**config.mk**
```make
export PLATFORM = ihp-sg13g2
export DESIGN_NAME = keypad_scanner
export DESIGN_NICKNAME = d
export VERILOG_FILES = /design/src/rtl/keypad_scanner.sv
export SDC_FILE = /design/constraint.sdc
export NUM_CORES = 1
export LEC_CHECK = 0
export BUFFER_PORTS_ARGS = -buffer_cell sg13g2_buf_1
export CAP_MARGIN = 20
export CORE_ASPECT_RATIO = 2
export CORE_MARGIN = 20
export CORE_UTILIZATION = 40
export DETAILED_ROUTE_END_ITERATION = 12
export HOLD_SLACK_MARGIN = 0.12
export PLACE_DENSITY_LB_ADDON = 0.3
export SLEW_MARGIN = 20
export SYNTH_ARGS = -nofsm -noshare
export SYNTH_HDL_FRONTEND = slang
export SYNTH_SLANG_ARGS = --single-unit
```
**constraint.sdc**
```tcl
create_clock -name clk -period 5.15 [get_ports clk]
set_input_delay 0.2575 -clock clk [delete_from_list [all_inputs] [get_ports clk]]
set_output_delay 0.2575 -clock clk [all_outputs]
set_load 0.05 [all_outputs]
```
**src/rtl/keypad_scanner.sv**
```systemverilog
// keypad_scanner: column-scans a 4x3 keypad, debounces whole-scan results and emits one
// strobe per clean press. Define KEYPAD_HASH_EN to give '#' its own is_hash_pressed strobe.
module keypad_scanner #(
    parameter int SCAN_DIV       = 4,
    parameter int DEBOUNCE_SCANS = 4,
    parameter int PULSE_CYCLES   = 2
) (
    input  logic       clk,
    input  logic       reset,
    input  logic [3:0] row_n,
    output logic [2:0] col_n,
    output logic [3:0] data,
    output logic       is_pressed,
    output logic       is_star_pressed,
    output logic       is_hash_pressed
);

    localparam int SLOT_W  = (SCAN_DIV > 1) ? $clog2(SCAN_DIV) : 1;
    localparam int MATCH_W = $clog2(DEBOUNCE_SCANS + 1);
    localparam int PCNT_W  = (PULSE_CYCLES > 1) ? $clog2(PULSE_CYCLES) : 1;
    localparam logic [SLOT_W-1:0]  SLOT_LAST  = SLOT_W'(SCAN_DIV - 1);
    localparam logic [MATCH_W-1:0] MATCH_FULL = MATCH_W'(DEBOUNCE_SCANS);
    localparam logic [PCNT_W-1:0]  PCNT_LAST  = PCNT_W'(PULSE_CYCLES - 1);
    localparam logic [3:0] KEY_NONE = 4'hF;
    localparam logic [3:0] KEY_STAR = 4'd9;
    localparam logic [3:0] KEY_HASH = 4'd11;
`ifdef KEYPAD_HASH_EN
    localparam logic HASH_EN = 1'b1;
`else
    localparam logic HASH_EN = 1'b0;
`endif

    typedef enum logic [1:0] {
        ST_IDLE    = 2'd0,
        ST_SETUP   = 2'd1,
        ST_PULSE   = 2'd2,
        ST_RELEASE = 2'd3
    } state_t;

    function automatic logic [1:0] hit_count(input logic [3:0] closed);
        logic [1:0] n;
        case (closed)
            4'b0000:                            n = 2'd0;
            4'b0001, 4'b0010, 4'b0100, 4'b1000: n = 2'd1;
            default:                            n = 2'd2;
        endcase
        return n;
    endfunction

    function automatic logic [1:0] hit_row(input logic [3:0] closed);
        logic [1:0] r;
        case (closed)
            4'b0010: r = 2'd1;
            4'b0100: r = 2'd2;
            4'b1000: r = 2'd3;
            default: r = 2'd0;
        endcase
        return r;
    endfunction

    function automatic logic [3:0] key_to_bcd(input logic [3:0] key);
        logic [3:0] bcd;
        case (key)
            4'd0, 4'd1, 4'd2, 4'd3, 4'd4, 4'd5, 4'd6, 4'd7, 4'd8: bcd = key + 4'd1;
            4'd10:   bcd = 4'd0;
            default: bcd = 4'd0;
        endcase
        return bcd;
    endfunction

    // Strobe bit order is {hash, star, digit}.
    function automatic logic [2:0] key_class(input logic [3:0] key);
        logic [2:0] cls;
        case (key)
            KEY_STAR: cls = 3'b010;
            KEY_HASH: cls = 3'b100;
            default:  cls = 3'b001;
        endcase
        return cls;
    endfunction

    logic [3:0]         sync1_q, sync1_d, sync2_q, sync2_d;
    logic [SLOT_W-1:0]  slot_q, slot_d;
    logic [1:0]         col_q, col_d;
    logic [2:0]         col_n_q, col_n_d;
    logic [1:0]         acc_cnt_q, acc_cnt_d;
    logic [3:0]         acc_key_q, acc_key_d;
    logic [3:0]         prev_q, prev_d;
    logic [MATCH_W-1:0] match_q, match_d;
    logic [3:0]         stable_q, stable_d;
    state_t             state_q, state_d;
    logic [PCNT_W-1:0]  pcnt_q, pcnt_d;
    logic [3:0]         data_q, data_d;
    logic [2:0]         cls_q, cls_d;
    logic [2:0]         strobe_q, strobe_d;

    logic       sample, scan_end;
    logic [1:0] slot_hits, base_cnt, tot_cnt;
    logic [3:0] key_id, base_key, new_key, scan_result;

    // Scan timing, per-slot contact accumulation and whole-scan debounce.
    always_comb begin
        sync1_d   = row_n;
        sync2_d   = sync1_q;
        sample    = (slot_q == SLOT_LAST);
        scan_end  = sample && (col_q == 2'd2);
        slot_hits = hit_count(~sync2_q);
        key_id    = ({2'b00, hit_row(~sync2_q)} * 4'd3) + {2'b00, col_q};
        base_cnt  = (col_q == 2'd0) ? 2'd0 : acc_cnt_q;
        base_key  = (col_q == 2'd0) ? KEY_NONE : acc_key_q;

        if (base_cnt == 2'd0) begin
            tot_cnt = slot_hits;
        end else if (slot_hits == 2'd0) begin
            tot_cnt = base_cnt;
        end else begin
            tot_cnt = 2'd2;
        end
        new_key     = (slot_hits == 2'd1) ? key_id : base_key;
        scan_result = (tot_cnt == 2'd1) ? new_key : KEY_NONE;

        if (sample) begin
            slot_d    = {SLOT_W{1'b0}};
            col_d     = (col_q == 2'd2) ? 2'd0 : col_q + 2'd1;
            acc_cnt_d = tot_cnt;
            acc_key_d = new_key;
        end else begin
            slot_d    = slot_q + SLOT_W'(1);
            col_d     = col_q;
            acc_cnt_d = acc_cnt_q;
            acc_key_d = acc_key_q;
        end
        col_n_d = ~(3'b001 << col_d);

        prev_d   = prev_q;
        match_d  = match_q;
        stable_d = stable_q;
        if (scan_end) begin
            prev_d = scan_result;
            if (scan_result == prev_q) begin
                match_d = (match_q == MATCH_FULL) ? match_q : match_q + MATCH_W'(1);
            end else begin
                match_d = MATCH_W'(1);
            end
            if (match_d == MATCH_FULL) begin
                stable_d = scan_result;
            end else begin
                stable_d = stable_q;
            end
        end else begin
            prev_d = prev_q;
        end
    end

    // Press FSM: data is loaded on entry to SETUP so it leads the strobe by a cycle.
    always_comb begin
        state_d  = state_q;
        data_d   = data_q;
        cls_d    = cls_q;
        pcnt_d   = pcnt_q;
        strobe_d = 3'b000;
        case (state_q)
            ST_IDLE: begin
                if (stable_q == KEY_NONE) begin
                    state_d = ST_IDLE;
                end else if ((stable_q == KEY_HASH) && !HASH_EN) begin
                    state_d = ST_RELEASE;
                end else begin
                    state_d = ST_SETUP;
                    cls_d   = key_class(stable_q);
                    if ((stable_q != KEY_STAR) && (stable_q != KEY_HASH)) begin
                        data_d = key_to_bcd(stable_q);
                    end else begin
                        data_d = data_q;
                    end
                end
            end
            ST_SETUP: begin
                state_d  = ST_PULSE;
                pcnt_d   = {PCNT_W{1'b0}};
                strobe_d = cls_q;
            end
            ST_PULSE: begin
                if (pcnt_q == PCNT_LAST) begin
                    state_d  = ST_RELEASE;
                    strobe_d = 3'b000;
                end else begin
                    pcnt_d   = pcnt_q + PCNT_W'(1);
                    strobe_d = strobe_q;
                end
            end
            ST_RELEASE: begin
                if (stable_q == KEY_NONE) begin
                    state_d = ST_IDLE;
                end else begin
                    state_d = ST_RELEASE;
                end
            end
            default: state_d = ST_IDLE;
        endcase
    end

    // State registers with asynchronous reset.
    always_ff @(posedge clk or posedge reset) begin
        if (reset) begin
            sync1_q   <= 4'h0;
            sync2_q   <= 4'h0;
            slot_q    <= {SLOT_W{1'b0}};
            col_q     <= 2'd0;
            col_n_q   <= 3'b110;
            acc_cnt_q <= 2'd0;
            acc_key_q <= KEY_NONE;
            prev_q    <= KEY_NONE;
            match_q   <= {MATCH_W{1'b0}};
            stable_q  <= KEY_NONE;
            state_q   <= ST_IDLE;
            pcnt_q    <= {PCNT_W{1'b0}};
            data_q    <= 4'h0;
            cls_q     <= 3'b000;
            strobe_q  <= 3'b000;
        end else begin
            sync1_q   <= sync1_d;
            sync2_q   <= sync2_d;
            slot_q    <= slot_d;
            col_q     <= col_d;
            col_n_q   <= col_n_d;
            acc_cnt_q <= acc_cnt_d;
            acc_key_q <= acc_key_d;
            prev_q    <= prev_d;
            match_q   <= match_d;
            stable_q  <= stable_d;
            state_q   <= state_d;
            pcnt_q    <= pcnt_d;
            data_q    <= data_d;
            cls_q     <= cls_d;
            strobe_q  <= strobe_d;
        end
    end

    assign col_n           = col_n_q;
    assign data            = data_q;
    assign is_pressed      = strobe_q[0];
    assign is_star_pressed = strobe_q[1];
`ifdef KEYPAD_HASH_EN
    assign is_hash_pressed = strobe_q[2];
`else
    assign is_hash_pressed = 1'b0;
`endif

endmodule
```
Word-level counts from Yosys, hierarchy flattened
Index checks and enable logic that the tools add are counted.
W data, S select, Z words.
{"block": "classes", "bitwise": 4, "n_reduce_logical": 14, "mul": 1, "n_eq_ne": 28, "add_sub_neg": 6, "n_mux": 25, "n_shift": 1}
{"operator": "$mux W2", "n": 12}
{"operator": "$eq A4 B3 Y1 const B", "n": 5}
{"operator": "$eq A4 B4 Y1 const B", "n": 5}
{"operator": "$mux W4", "n": 4}
{"operator": "$eq A4 B2 Y1 const B", "n": 3}
{"operator": "$mux W3", "n": 3}
{"operator": "$reduce_or A9 Y1", "n": 1}
{"operator": "$eq A2 B2 Y1 const B", "n": 4}
{"operator": "$eq A4 B1 Y1 const B", "n": 2}
{"operator": "$logic_not A2 Y1", "n": 4}
{"operator": "$logic_not A4 Y1", "n": 2}
{"operator": "$ne A4 B4 Y1 const B", "n": 2}
{"operator": "$pmux W2 S2", "n": 2}
{"operator": "$pmux W2 S4", "n": 1}
{"operator": "$eq A2 B1 Y1 const B", "n": 3}
{"operator": "$eq A3 B3 Y1 const B", "n": 2}
{"operator": "$pmux W2 S3", "n": 1}
{"operator": "$add A2 B1 Y2 const B", "n": 2}
{"operator": "$add A4 B1 Y4 const B", "n": 1}
{"operator": "$add A4 B2 Y4", "n": 1}
{"operator": "$eq A4 B4 Y1", "n": 1}
{"operator": "$mul A2 B2 Y4 const B", "n": 1}
{"operator": "$not A4 Y4", "n": 1}
{"operator": "$reduce_and A4 Y1", "n": 1}
{"operator": "other kinds (13)", "n": 15}
{"block": "totals", "reg_bits": 43, "output_inout_bits": 10}

Longest topological paths before layout
Gate-level depths: netlist of run 1.
{"block": "depth", "depth_word": 14, "ltp_mapped": 10, "depth_no_buf": 8}

Least setup slack after synthesis of run 1
No wires, ideal clock.
{"block": "synth_path", "path_kind": "reg-to-reg", "start": "register sync2_q[3]", "end": "register stable_q[2]", "synth_period_minus_slack_ns": 1.609, "n_path_buf": 1, "arrival_ns": 1.486, "slack_ns": 3.541, "setup_time_ns": 0.123, "stages_incl_launch_ff": 10, "path_cell_list": "dfrbpq_1 nand4_1 nand2_1 nand2b_2 a221oi_1 xor2_1 nor3_2 and4_1 buf_4 mux2_1"}
{"block": "synth_between", "elab_chain_len": 14}
{"item": "start: declaration", "line_no": "82", "source": "logic [3:0] sync1_q, sync1_d, sync2_q, sync2_d;"}
{"item": "start signal: assignment", "line_no": "223", "source": "sync2_q <= sync2_d;"}
{"item": "$not A4 Y4 (*)", "line_no": "107, 108"}
{"item": "parallel branches: the longest is 7 deep, another holds $mul A2 B2 Y4"}
{"item": "$mux W4 (*)", "line_no": "120", "source": "scan_result = (tot_cnt == 2'd1) ? new_key : KEY_NONE;"}
{"item": "$eq A4 B4 Y1", "line_no": "140", "source": "if (scan_result == prev_q) begin"}
{"item": "$mux W3", "line_no": "140"}
{"item": "$mux W3", "line_no": "138", "source": "if (scan_end) begin"}
{"item": "$eq A3 B3 Y1", "line_no": "145", "source": "if (match_d == MATCH_FULL) begin"}
{"item": "$reduce_and A2 Y1 (no line)"}
{"item": "end signal: assignment", "line_no": "231", "source": "stable_q <= stable_d;"}
{"item": "end: declaration", "line_no": "90", "source": "logic [3:0] stable_q, stable_d;"}
Every way passes the cells marked *. The select of a mux whose other input is x is not followed.
A chain may end at the register's enable or synchronous reset.

Worst setup path after layout of run 1
{"block": "layout_path", "start": "register col_q[0]", "end": "register stable_q[1]"}
{"block": "layout_between", "elab_chain_len": 11}
{"item": "start: declaration", "line_no": "84", "source": "logic [1:0] col_q, col_d;"}
{"item": "start signal: assignment", "line_no": "225", "source": "col_q <= col_d;"}
{"item": "$logic_not A2 Y1", "line_no": "109, 110"}
{"item": "$mux W2", "line_no": "109", "source": "base_cnt = (col_q == 2'd0) ? 2'd0 : acc_cnt_q;"}
{"item": "$mux W2 or $logic_not A2 Y1 (tied branches)", "line_no": "114, 112"}
{"item": "$mux W2", "line_no": "112", "source": "if (base_cnt == 2'd0) begin"}
{"item": "$eq A2 B1 Y1", "line_no": "120"}
{"item": "$mux W4", "line_no": "120"}
{"item": "$eq A4 B4 Y1", "line_no": "140"}
{"item": "$mux W3", "line_no": "140"}
{"item": "$mux W3", "line_no": "138"}
{"item": "$eq A3 B3 Y1", "line_no": "145"}
{"item": "$reduce_and A2 Y1 (no line)"}
Parallel ways exist; a longest one is shown, timed or not. The select of a mux whose other input is x is not followed.

==> metrics.csv, run 1 <==
metric;value;unit
crit_path_end_kind;flip-flop;
yosys.area.top_type;dfrbpq_1;
synth_common_cells;dfrbpq_1 (43), o21ai_1 (30), nand2_1 (23), inv_1 (15), nand3_1 (13);
synth_top_area_frac;0.5331;
drt-vias-per-instance;6.355;
die_x;110.3;um
critPathLaunchType;flip-flop;
hold_viol;0;
leakage;346.0;nW
ys_top_cells_by_area;dfrbpq_1 (53%), o21ai_1 (6.9%), mux2_1 (4.6%);
top_level_ports;16;
cap_violations;0;
syn-instance-count;227;
path_cells;buf_1, or2_1, buf_1, nand3_1, a221oi_1, xor2_1, nor3_2, and4_1, mux2_1;
slowest_delay;0.27;ns
combPwrFrac;0.079;
tapCellCount;0;
ys_seq_area_frac;0.5331;
hold_path.class;flip-flop to flip-flop;
grt_max_degree;9;
htree_levels;3;
run_status;completed;
clk_path_buf_depth;2;
cp-startpoint;col_q[0];
grt_pass1_vias;1619;
fin_crit_sh;0.3808;
final_antenna_net_count;0;
synth_cell_types;33;
firstDrtPassIters;4;
rsz0062_at_grt;false;
drtIter0Drc;134;
switching_share;0.1712;
clock.fmax;509.9;MHz
yosys.cell_count.top_type;dfrbpq_1;
hpwlAfterDp;5132;um
clkLatencyLatePin;0.24;ns
worst_ep_required_time;5.27;ns
avgSynthCellArea;17.41;um^2
finalNetCount;262;
drv_fanout;0;
die_h;180.6;um
area_growth;6.657;%
grt_first_pass_wirelength;10750;um
ys.warnings.count;1;
gp_congestion;0.4756;
cp_common_cell;buf_1;
clockPowerShare;0.207;
final-setup-viol-count;0;
skew;0.005410;ns
antenna_found_initial;0;
cts_made_buffers;9;
dieArea;19910;um^2
ctsResizeCount;0;
syn_area;3952;um^2
synth_seq_cells;43;
drc;0;
min_from;sync1_q[0];
wl;6535;um
cellPowerDensity;162.1;nW/um^2
slew_violations;0;
core;9536;um^2
clock_sinks;43;
post_drt_wl_per_cell;25.23;um
diodes;0;
clockRootBuffer;buf_4;
crit_slowest_cell;and4_1;
slew_headroom;0.8693;
final_area;4215;um^2
cts_tree;done;
grt_overflow;0;
tightest_slew;0.3277;ns
crit_arrival;2.08;ns
intPower;0.0005658;W
power_frac_seq;0.714;
r2r_start;col_q[0];
gr-usage-all-layers;0.05095;
synth_nets;233;
fp-row-count;36;
synthFlopType;dfrbpq_1;
portBuffers;14;
num_vias;1646;
critPathKind;flip-flop to flip-flop;
ir_drop;1.314;mV
fin_crit;1.961;ns
initial_core_util;0.4144;
switchingPower;0.0001170;W
drive_above_1_share;0.06564;
path_max_fanout;8;
crit_buf_inv;2;
setup_tns;0;ns
postPlaceCellArea;3992;um^2
nFillCells;587;
cp_top_family;simple AND/OR/NAND/NOR gates;
clk_pin_slew;0.04;ns
==> registers in the layout, indices dropped and copies added (netlist names) <==
register,flops
acc_cnt_q,2
acc_key_q,4
cls_q,2
col_n,3
col_q,2
data,4
match_q,3
pcnt_q,1
prev_q,4
slot_q,2
stable_q,4
state_q,2
strobe_q,2
sync1_q,4
sync2_q,4
==> worst register-to-register path, delay by kind of cell, from the launching register on <==
family	cells	stage delay, ns
AOI/OAI and AO/OA	1	0.24
xor gates and xnor gates	1	0.13
buffers and inverters	2	0.32
DFF	1	0.26
muxes	1	0.18
and+or+nand+nor	4	0.70
==> layer usage <==
metal,share of wire,global-route usage,up-vias,wire length (um)
Metal1,-,-,878,-
Metal2,0.60,0.1527,716,3921
Metal3,0.32,0.05845,52,2105
Metal4,0.078,0.005462,0,508
Metal5,0,0,-,0
==> placed cells by master (no fill, tap or decap), drive strengths merged, types with 2 or more instances in the layout <==
cell / count
o21ai: 30
and2: 8
nand2: 24
or2: 3
dfrbpq: 43
nor3: 12
a21oi: 9
nand2b: 9
nor4: 2
nor2: 6
nand4: 2
a22oi: 4
dlygate4sd3: 4
nand3: 13
xor2: 4
xnor2: 4
a221oi: 4
buf: 33
nor2b: 7
a21o: 2
mux2: 11
inv: 20
==> cell families (layout without fill, tap and decap cells) <==
logic type	count (synthesis)	after routing	synth area share
buffers and inverters	25	57	0.05464
DFF	43	43	0.5331
AOI/OAI and AO/OA	49	49	0.1216
and+or+nand+nor	90	90	0.2085
other	1	1	0.001837
xor gates and xnor gates	8	8	0.02939
muxes	11	11	0.05097
==> layout make-up <==
cell class              instances  area (um^2)  share of cell area
flip-flops and latches         43         2107              0.4998
multi-input cells             158         1622              0.3848
repair buffers                 28        239.5             0.05682
clock buffers                   9        130.6             0.03099
inverters                      15        81.65             0.01937
clock inverters                 5        27.22            0.006457
tie cells                       1        7.258            0.001722
==> worst paths after layout <==
kind	end	slack (ns)	cells after the start
min in group asynchronous	data[0]	0.40	2
min reg2reg	sync2_q[0]	0.20	0
max in group asynchronous	acc_cnt_q[1]	4.21	4
max reg2reg	stable_q[1]	3.19	9
max	stable_q[1]	3.19	9
min	sync2_q[0]	0.20	0
==> metrics by stage <==
stage	total power, W	util	hold WS [ns]	std cells	setup WS (ns)
floorplan	0.0005316	-	0.1836	227	3.541
global placement	0.0005463	0.4186	0.1839	241	3.251
detailed placement	0.0005463	0.4186	0.1842	241	3.215
CTS	0.0006904	0.4420	0.1960	259	3.197
global route	0.0007123	0.4420	0.2064	259	3.004
finish	0.0006831	0.4420	0.1957	259	3.189
==> power groups by stage <==
stage | combinational (W) | clock [W] | sequential (W)
5_1_grt | 0.0000614 | 0.000161 | 0.000490
6_report | 0.0000539 | 0.000141 | 0.000488
2_1_floorplan | 0.0000429 | 0 | 0.000489
3_5_place_dp | 0.0000525 | 0 | 0.000494
4_1_cts | 0.0000548 | 0.000147 | 0.000488
3_3_place_gp | 0.0000528 | 0 | 0.000494
==> repair_timing <==
action	in CTS	in global routing
hold buffers	4	0
setup buffers	0	0
hold endpoints to repair	4	0
(Power assumes the default switching activity.)
==> inputs of run 2 (changes only) <==
--- a/config.mk
+++ b/config.mk
@@ -5,6 +5,7 @@
 export SDC_FILE = /design/constraint.sdc
 export NUM_CORES = 1
 export LEC_CHECK = 0
+export ABC_AREA = 1
 export BUFFER_PORTS_ARGS = -buffer_cell sg13g2_buf_1
 export CAP_MARGIN = 20
 export CORE_ASPECT_RATIO = 2
==> constraint.sdc (replaced) <==
create_clock -name clk -period 1.95 [get_ports clk]
set_input_delay 0.0975 -clock clk [delete_from_list [all_inputs] [get_ports clk]]
set_output_delay 0.0975 -clock clk [all_outputs]
set_load 0.05 [all_outputs]
==> run 2 against run 1 <==
- sequential cell count did not move
- highest routed layer unchanged
- global-route usage down 0.35 points
- clock power increased to 2.7 times the previous value
==> metrics.csv, run 2 <==
metric;value;unit;change
drt-vias-per-instance;5.447;;was 6.355
hold_path.class;input pin to async pin;;was flip-flop to flip-flop
final-setup-viol-count;0;;unchanged
place_ws;0.2323;ns;was 3.215 ns
post_drt_wl_per_cell;19.31;um;was 25.23 um
grt_pass1_vias;1670;;was 1,619
synth_common_cells;nand2_1 (48), inv_1 (45), dfrbpq_1 (43), nor2_1 (34);;was dfrbpq_1 (43), o21ai_1 (30), nand2_1 (23), inv_1 (15), nand3_1 (13)
fin_crit_sh;0.8829;;was 0.3808
clk_path_buf_depth;2;;unchanged
diodes;0;;unchanged
clockPowerShare;0.223;;was 0.207
final_cell_mix;inv_1 (50), nand2_1 (48), dfrbpq_1 (43);;was dfrbpq_1 (43), o21ai_1 (30), buf_1 (24)
synth_nets;269;;was 233
hold_viol;0;;unchanged
clk_pin_slew;0.05;ns;was 0.04 ns
grt_max_degree;9;;unchanged
ys.warnings.count;1;;unchanged
gr-usage-all-layers;0.04741;;was 0.05095
drive_above_1_share;0.09539;;was 0.06564
tightest_slew;0.2287;ns;was 0.3277 ns
hpwlAfterDp;4578;um;was 5132 um
grt_first_pass_wirelength;10070;um;was 10,750 um
clock.fmax;580.9;MHz;was 509.9 MHz
synth_top_area_frac;0.5403;;was 0.5331
firstDrtPassIters;4;;unchanged
ff2ff_path_depth;16;;was 9
ctsResizeCount;0;;unchanged
portBuffers;14;;unchanged
synth_cell_types;26;;was 33
initial_core_util;0.4117;;was 0.4144
intPower;0.001423;W;was 0.0005658 W
slowest_delay;0.25;ns;was 0.27 ns
drv_fanout;0;;unchanged
synthFlopType;dfrbpq_1;;unchanged
cts_tree;done;;unchanged
power_frac_seq;0.725;;was 0.714
p_total;0.001686;W;was 0.0006831 W
syn-instance-count;263;;was 227
finalNetCount;307;;was 262
cap_violations;0;;unchanged
grt_overflow;0;;unchanged
die_x;109.8;um;was 110.3 um
avgSynthCellArea;14.83;um^2;was 17.41 um^2
fin_crit;1.722;ns;was 1.961 ns
path_depth;16;;was 9
cp_top_family;simple AND/OR/NAND/NOR gates;;unchanged
yosys.area.top_type;dfrbpq_1;;unchanged
combPwrFrac;0.052;;was 0.079
num_vias;1656;;was 1,646
cellPowerDensity;392.4;nW/um^2;was 162.1 nW/um^2
nFillCells;593;;was 587
placed_cells;285;;was 241
die_h;179.6;um;was 180.6 um
wl;5869;um;was 6535 um
switching_share;0.1559;;was 0.1712
switchingPower;0.0002628;W;was 0.0001170 W
crit_slowest_cell;dfrbpq_1;;was and4_1
run_status;completed;;unchanged
crit_arrival;1.84;ns;was 2.08 ns
htree_levels;3;;unchanged
skew;0.002952;ns;was 0.005410 ns
crit_buf_inv;1;;was 2
critPathLaunchType;flip-flop;;unchanged
ir_drop;3.528;mV;was 1.314 mV
yosys.cell_count.top_type;nand2_1;;was dfrbpq_1
worst_ep_required_time;2.06;ns;was 5.27 ns
ys_seq_area_frac;0.5403;;was 0.5331
slew_headroom;0.9088;;was 0.8693
top_level_ports;16;;unchanged
synth_seq_cells;43;;unchanged
layout_setup_ws;0.2284;ns;was 3.189 ns
fp-row-count;36;;unchanged
crit_path_end_kind;flip-flop;;unchanged
hold_slack;0.1985;ns;was 0.1957 ns
path_max_fanout;5;;was 8
setup_tns;0;ns;unchanged
cp_common_cell;nand2_2;;was buf_1
area_growth;10.19;%;was 6.657%
tapCellCount;0;;unchanged
cts_made_buffers;9;;unchanged
syn_area;3899;um^2;was 3952 um^2
r2r_setup_slack;0.23;ns;was 3.19 ns
drc;0;;unchanged
antenna_found_initial;0;;unchanged
clockRootBuffer;buf_4;;unchanged
rsz0062_at_grt;false;;unchanged
drtIter0Drc;111;;was 134
leakage;337.4;nW;was 346.0 nW
critPathKind;flip-flop to flip-flop;;unchanged
final_antenna_net_count;0;;unchanged
clkLatencyLatePin;0.23;ns;was 0.24 ns
final_common_cell;inv_1;;was dfrbpq_1
path_cells;nand2_2, nor2_2, nor2_2, nand2_2, nand3_1, nand2_1, nand2_2, nand2_1, nand2_2, nor2_2, nand2_2, nor2b_2, nand4_1, buf_4, nand2_1, nand2_1;;was buf_1, or2_1, buf_1, nand3_1, a221oi_1, xor2_1, nor3_2, and4_1, mux2_1
clock_sinks;43;;unchanged
gp_congestion;0.4797;;was 0.4756
fin_cells;304;;was 259
core;9471;um^2;was 9536 um^2
dieArea;19730;um^2;was 19,910 um^2
slew_violations;0;;unchanged
ys_top_cells_by_area;dfrbpq_1 (54%), nand2_1 (8.9%), nor2_1 (6.3%);;was dfrbpq_1 (53%), o21ai_1 (6.9%), mux2_1 (4.6%)
==> run 2: changes by cell type in the layout (fill, tap and decap cells not counted), sizes merged, moves of 3 or more <==
| cell | delta |
|---|---|
| mux2 | -8 |
| nand2b | -5 |
| nor2 | +34 |
| and2 | -8 |
| o21ai | -24 |
| nand3 | +6 |
| nand2 | +31 |
| a221oi | -4 |
| a21oi | +11 |
| nor3 | -6 |
| or2 | -3 |
| inv | +31 |
==> run 2: final timing paths <==
path,endpoint,startpoint
max reg2reg,stable_q[0],sync2_q[1]
max in group asynchronous,data[3],reset
min in group clk,sync2_q[0],sync1_q[0]
min,acc_cnt_q[0],reset
max,stable_q[0],sync2_q[1]
min reg2reg,sync2_q[0],sync1_q[0]
==> run 2: routing by layer <==
metal	GRT usage	wire length (um)	vias up
Metal1	-	-	935
Metal2	0.1429	3798	707
Metal3	0.05947	2045	14
Metal4	0	25	0
Metal5	0	0	-
==> run 2: metrics by stage <==
step	utilization	area [um^2]
final	0.4536	4297
after global routing	0.4536	4297
after CTS	0.4521	4282
after detailed placement	0.4285	4059
after global placement	0.4285	4059
after floorplan	-	3899
==> run 2: area by class of cell <==
type	count	area (um^2)	area share
tie	1	7.258	0.001689
timing repair buffer	29	254.0	0.05912
inverter	46	255.8	0.05954
multi-input combinational	171	1515	0.3526
sequential	43	2107	0.4903
clock inverter	5	27.22	0.006334
clock buffer	9	130.6	0.03041
==> run 2: kinds of logic (layout without fill, tap and decap cells) <==
family / Yosys count / after routing / synth area share
other cells: 1 / 1 / 0.001861
compound gates: 31 / 31 / 0.07675
mux: 3 / 3 / 0.01443
xor+xnor: 4 / 4 / 0.01489
flops: 43 / 43 / 0.5403
simple gates: 133 / 133 / 0.2825
buf+inv: 48 / 89 / 0.06934
==> run 2: power groups by stage <==
| stage | combinational, W | clock, W | sequential [W] |
|---|---|---|---|
| after CTS | 0.0000874 | 0.000393 | 0.00122 |
| after detailed placement | 0.0000825 | 0 | 0.00124 |
| after global routing | 0.0000990 | 0.000423 | 0.00122 |
| after floorplan | 0.0000608 | 0 | 0.00124 |
| final | 0.0000871 | 0.000376 | 0.00122 |
| after global placement | 0.0000803 | 0 | 0.00124 |
==> run 2: timing repair <==
item                                   4_1_cts  5_1_grt
setup endpoints to repair                    0        4
endpoints found under the hold margin        4        0
hold buffers                                 4        0
setup buffers                                0        1
==> run 2: worst register-to-register path: cells and delay by family, from the launching register on <==
kind	cells	stage delay [ns]
flops	1	0.25
buf+inv	1	0.11
simple gates	15	1.24
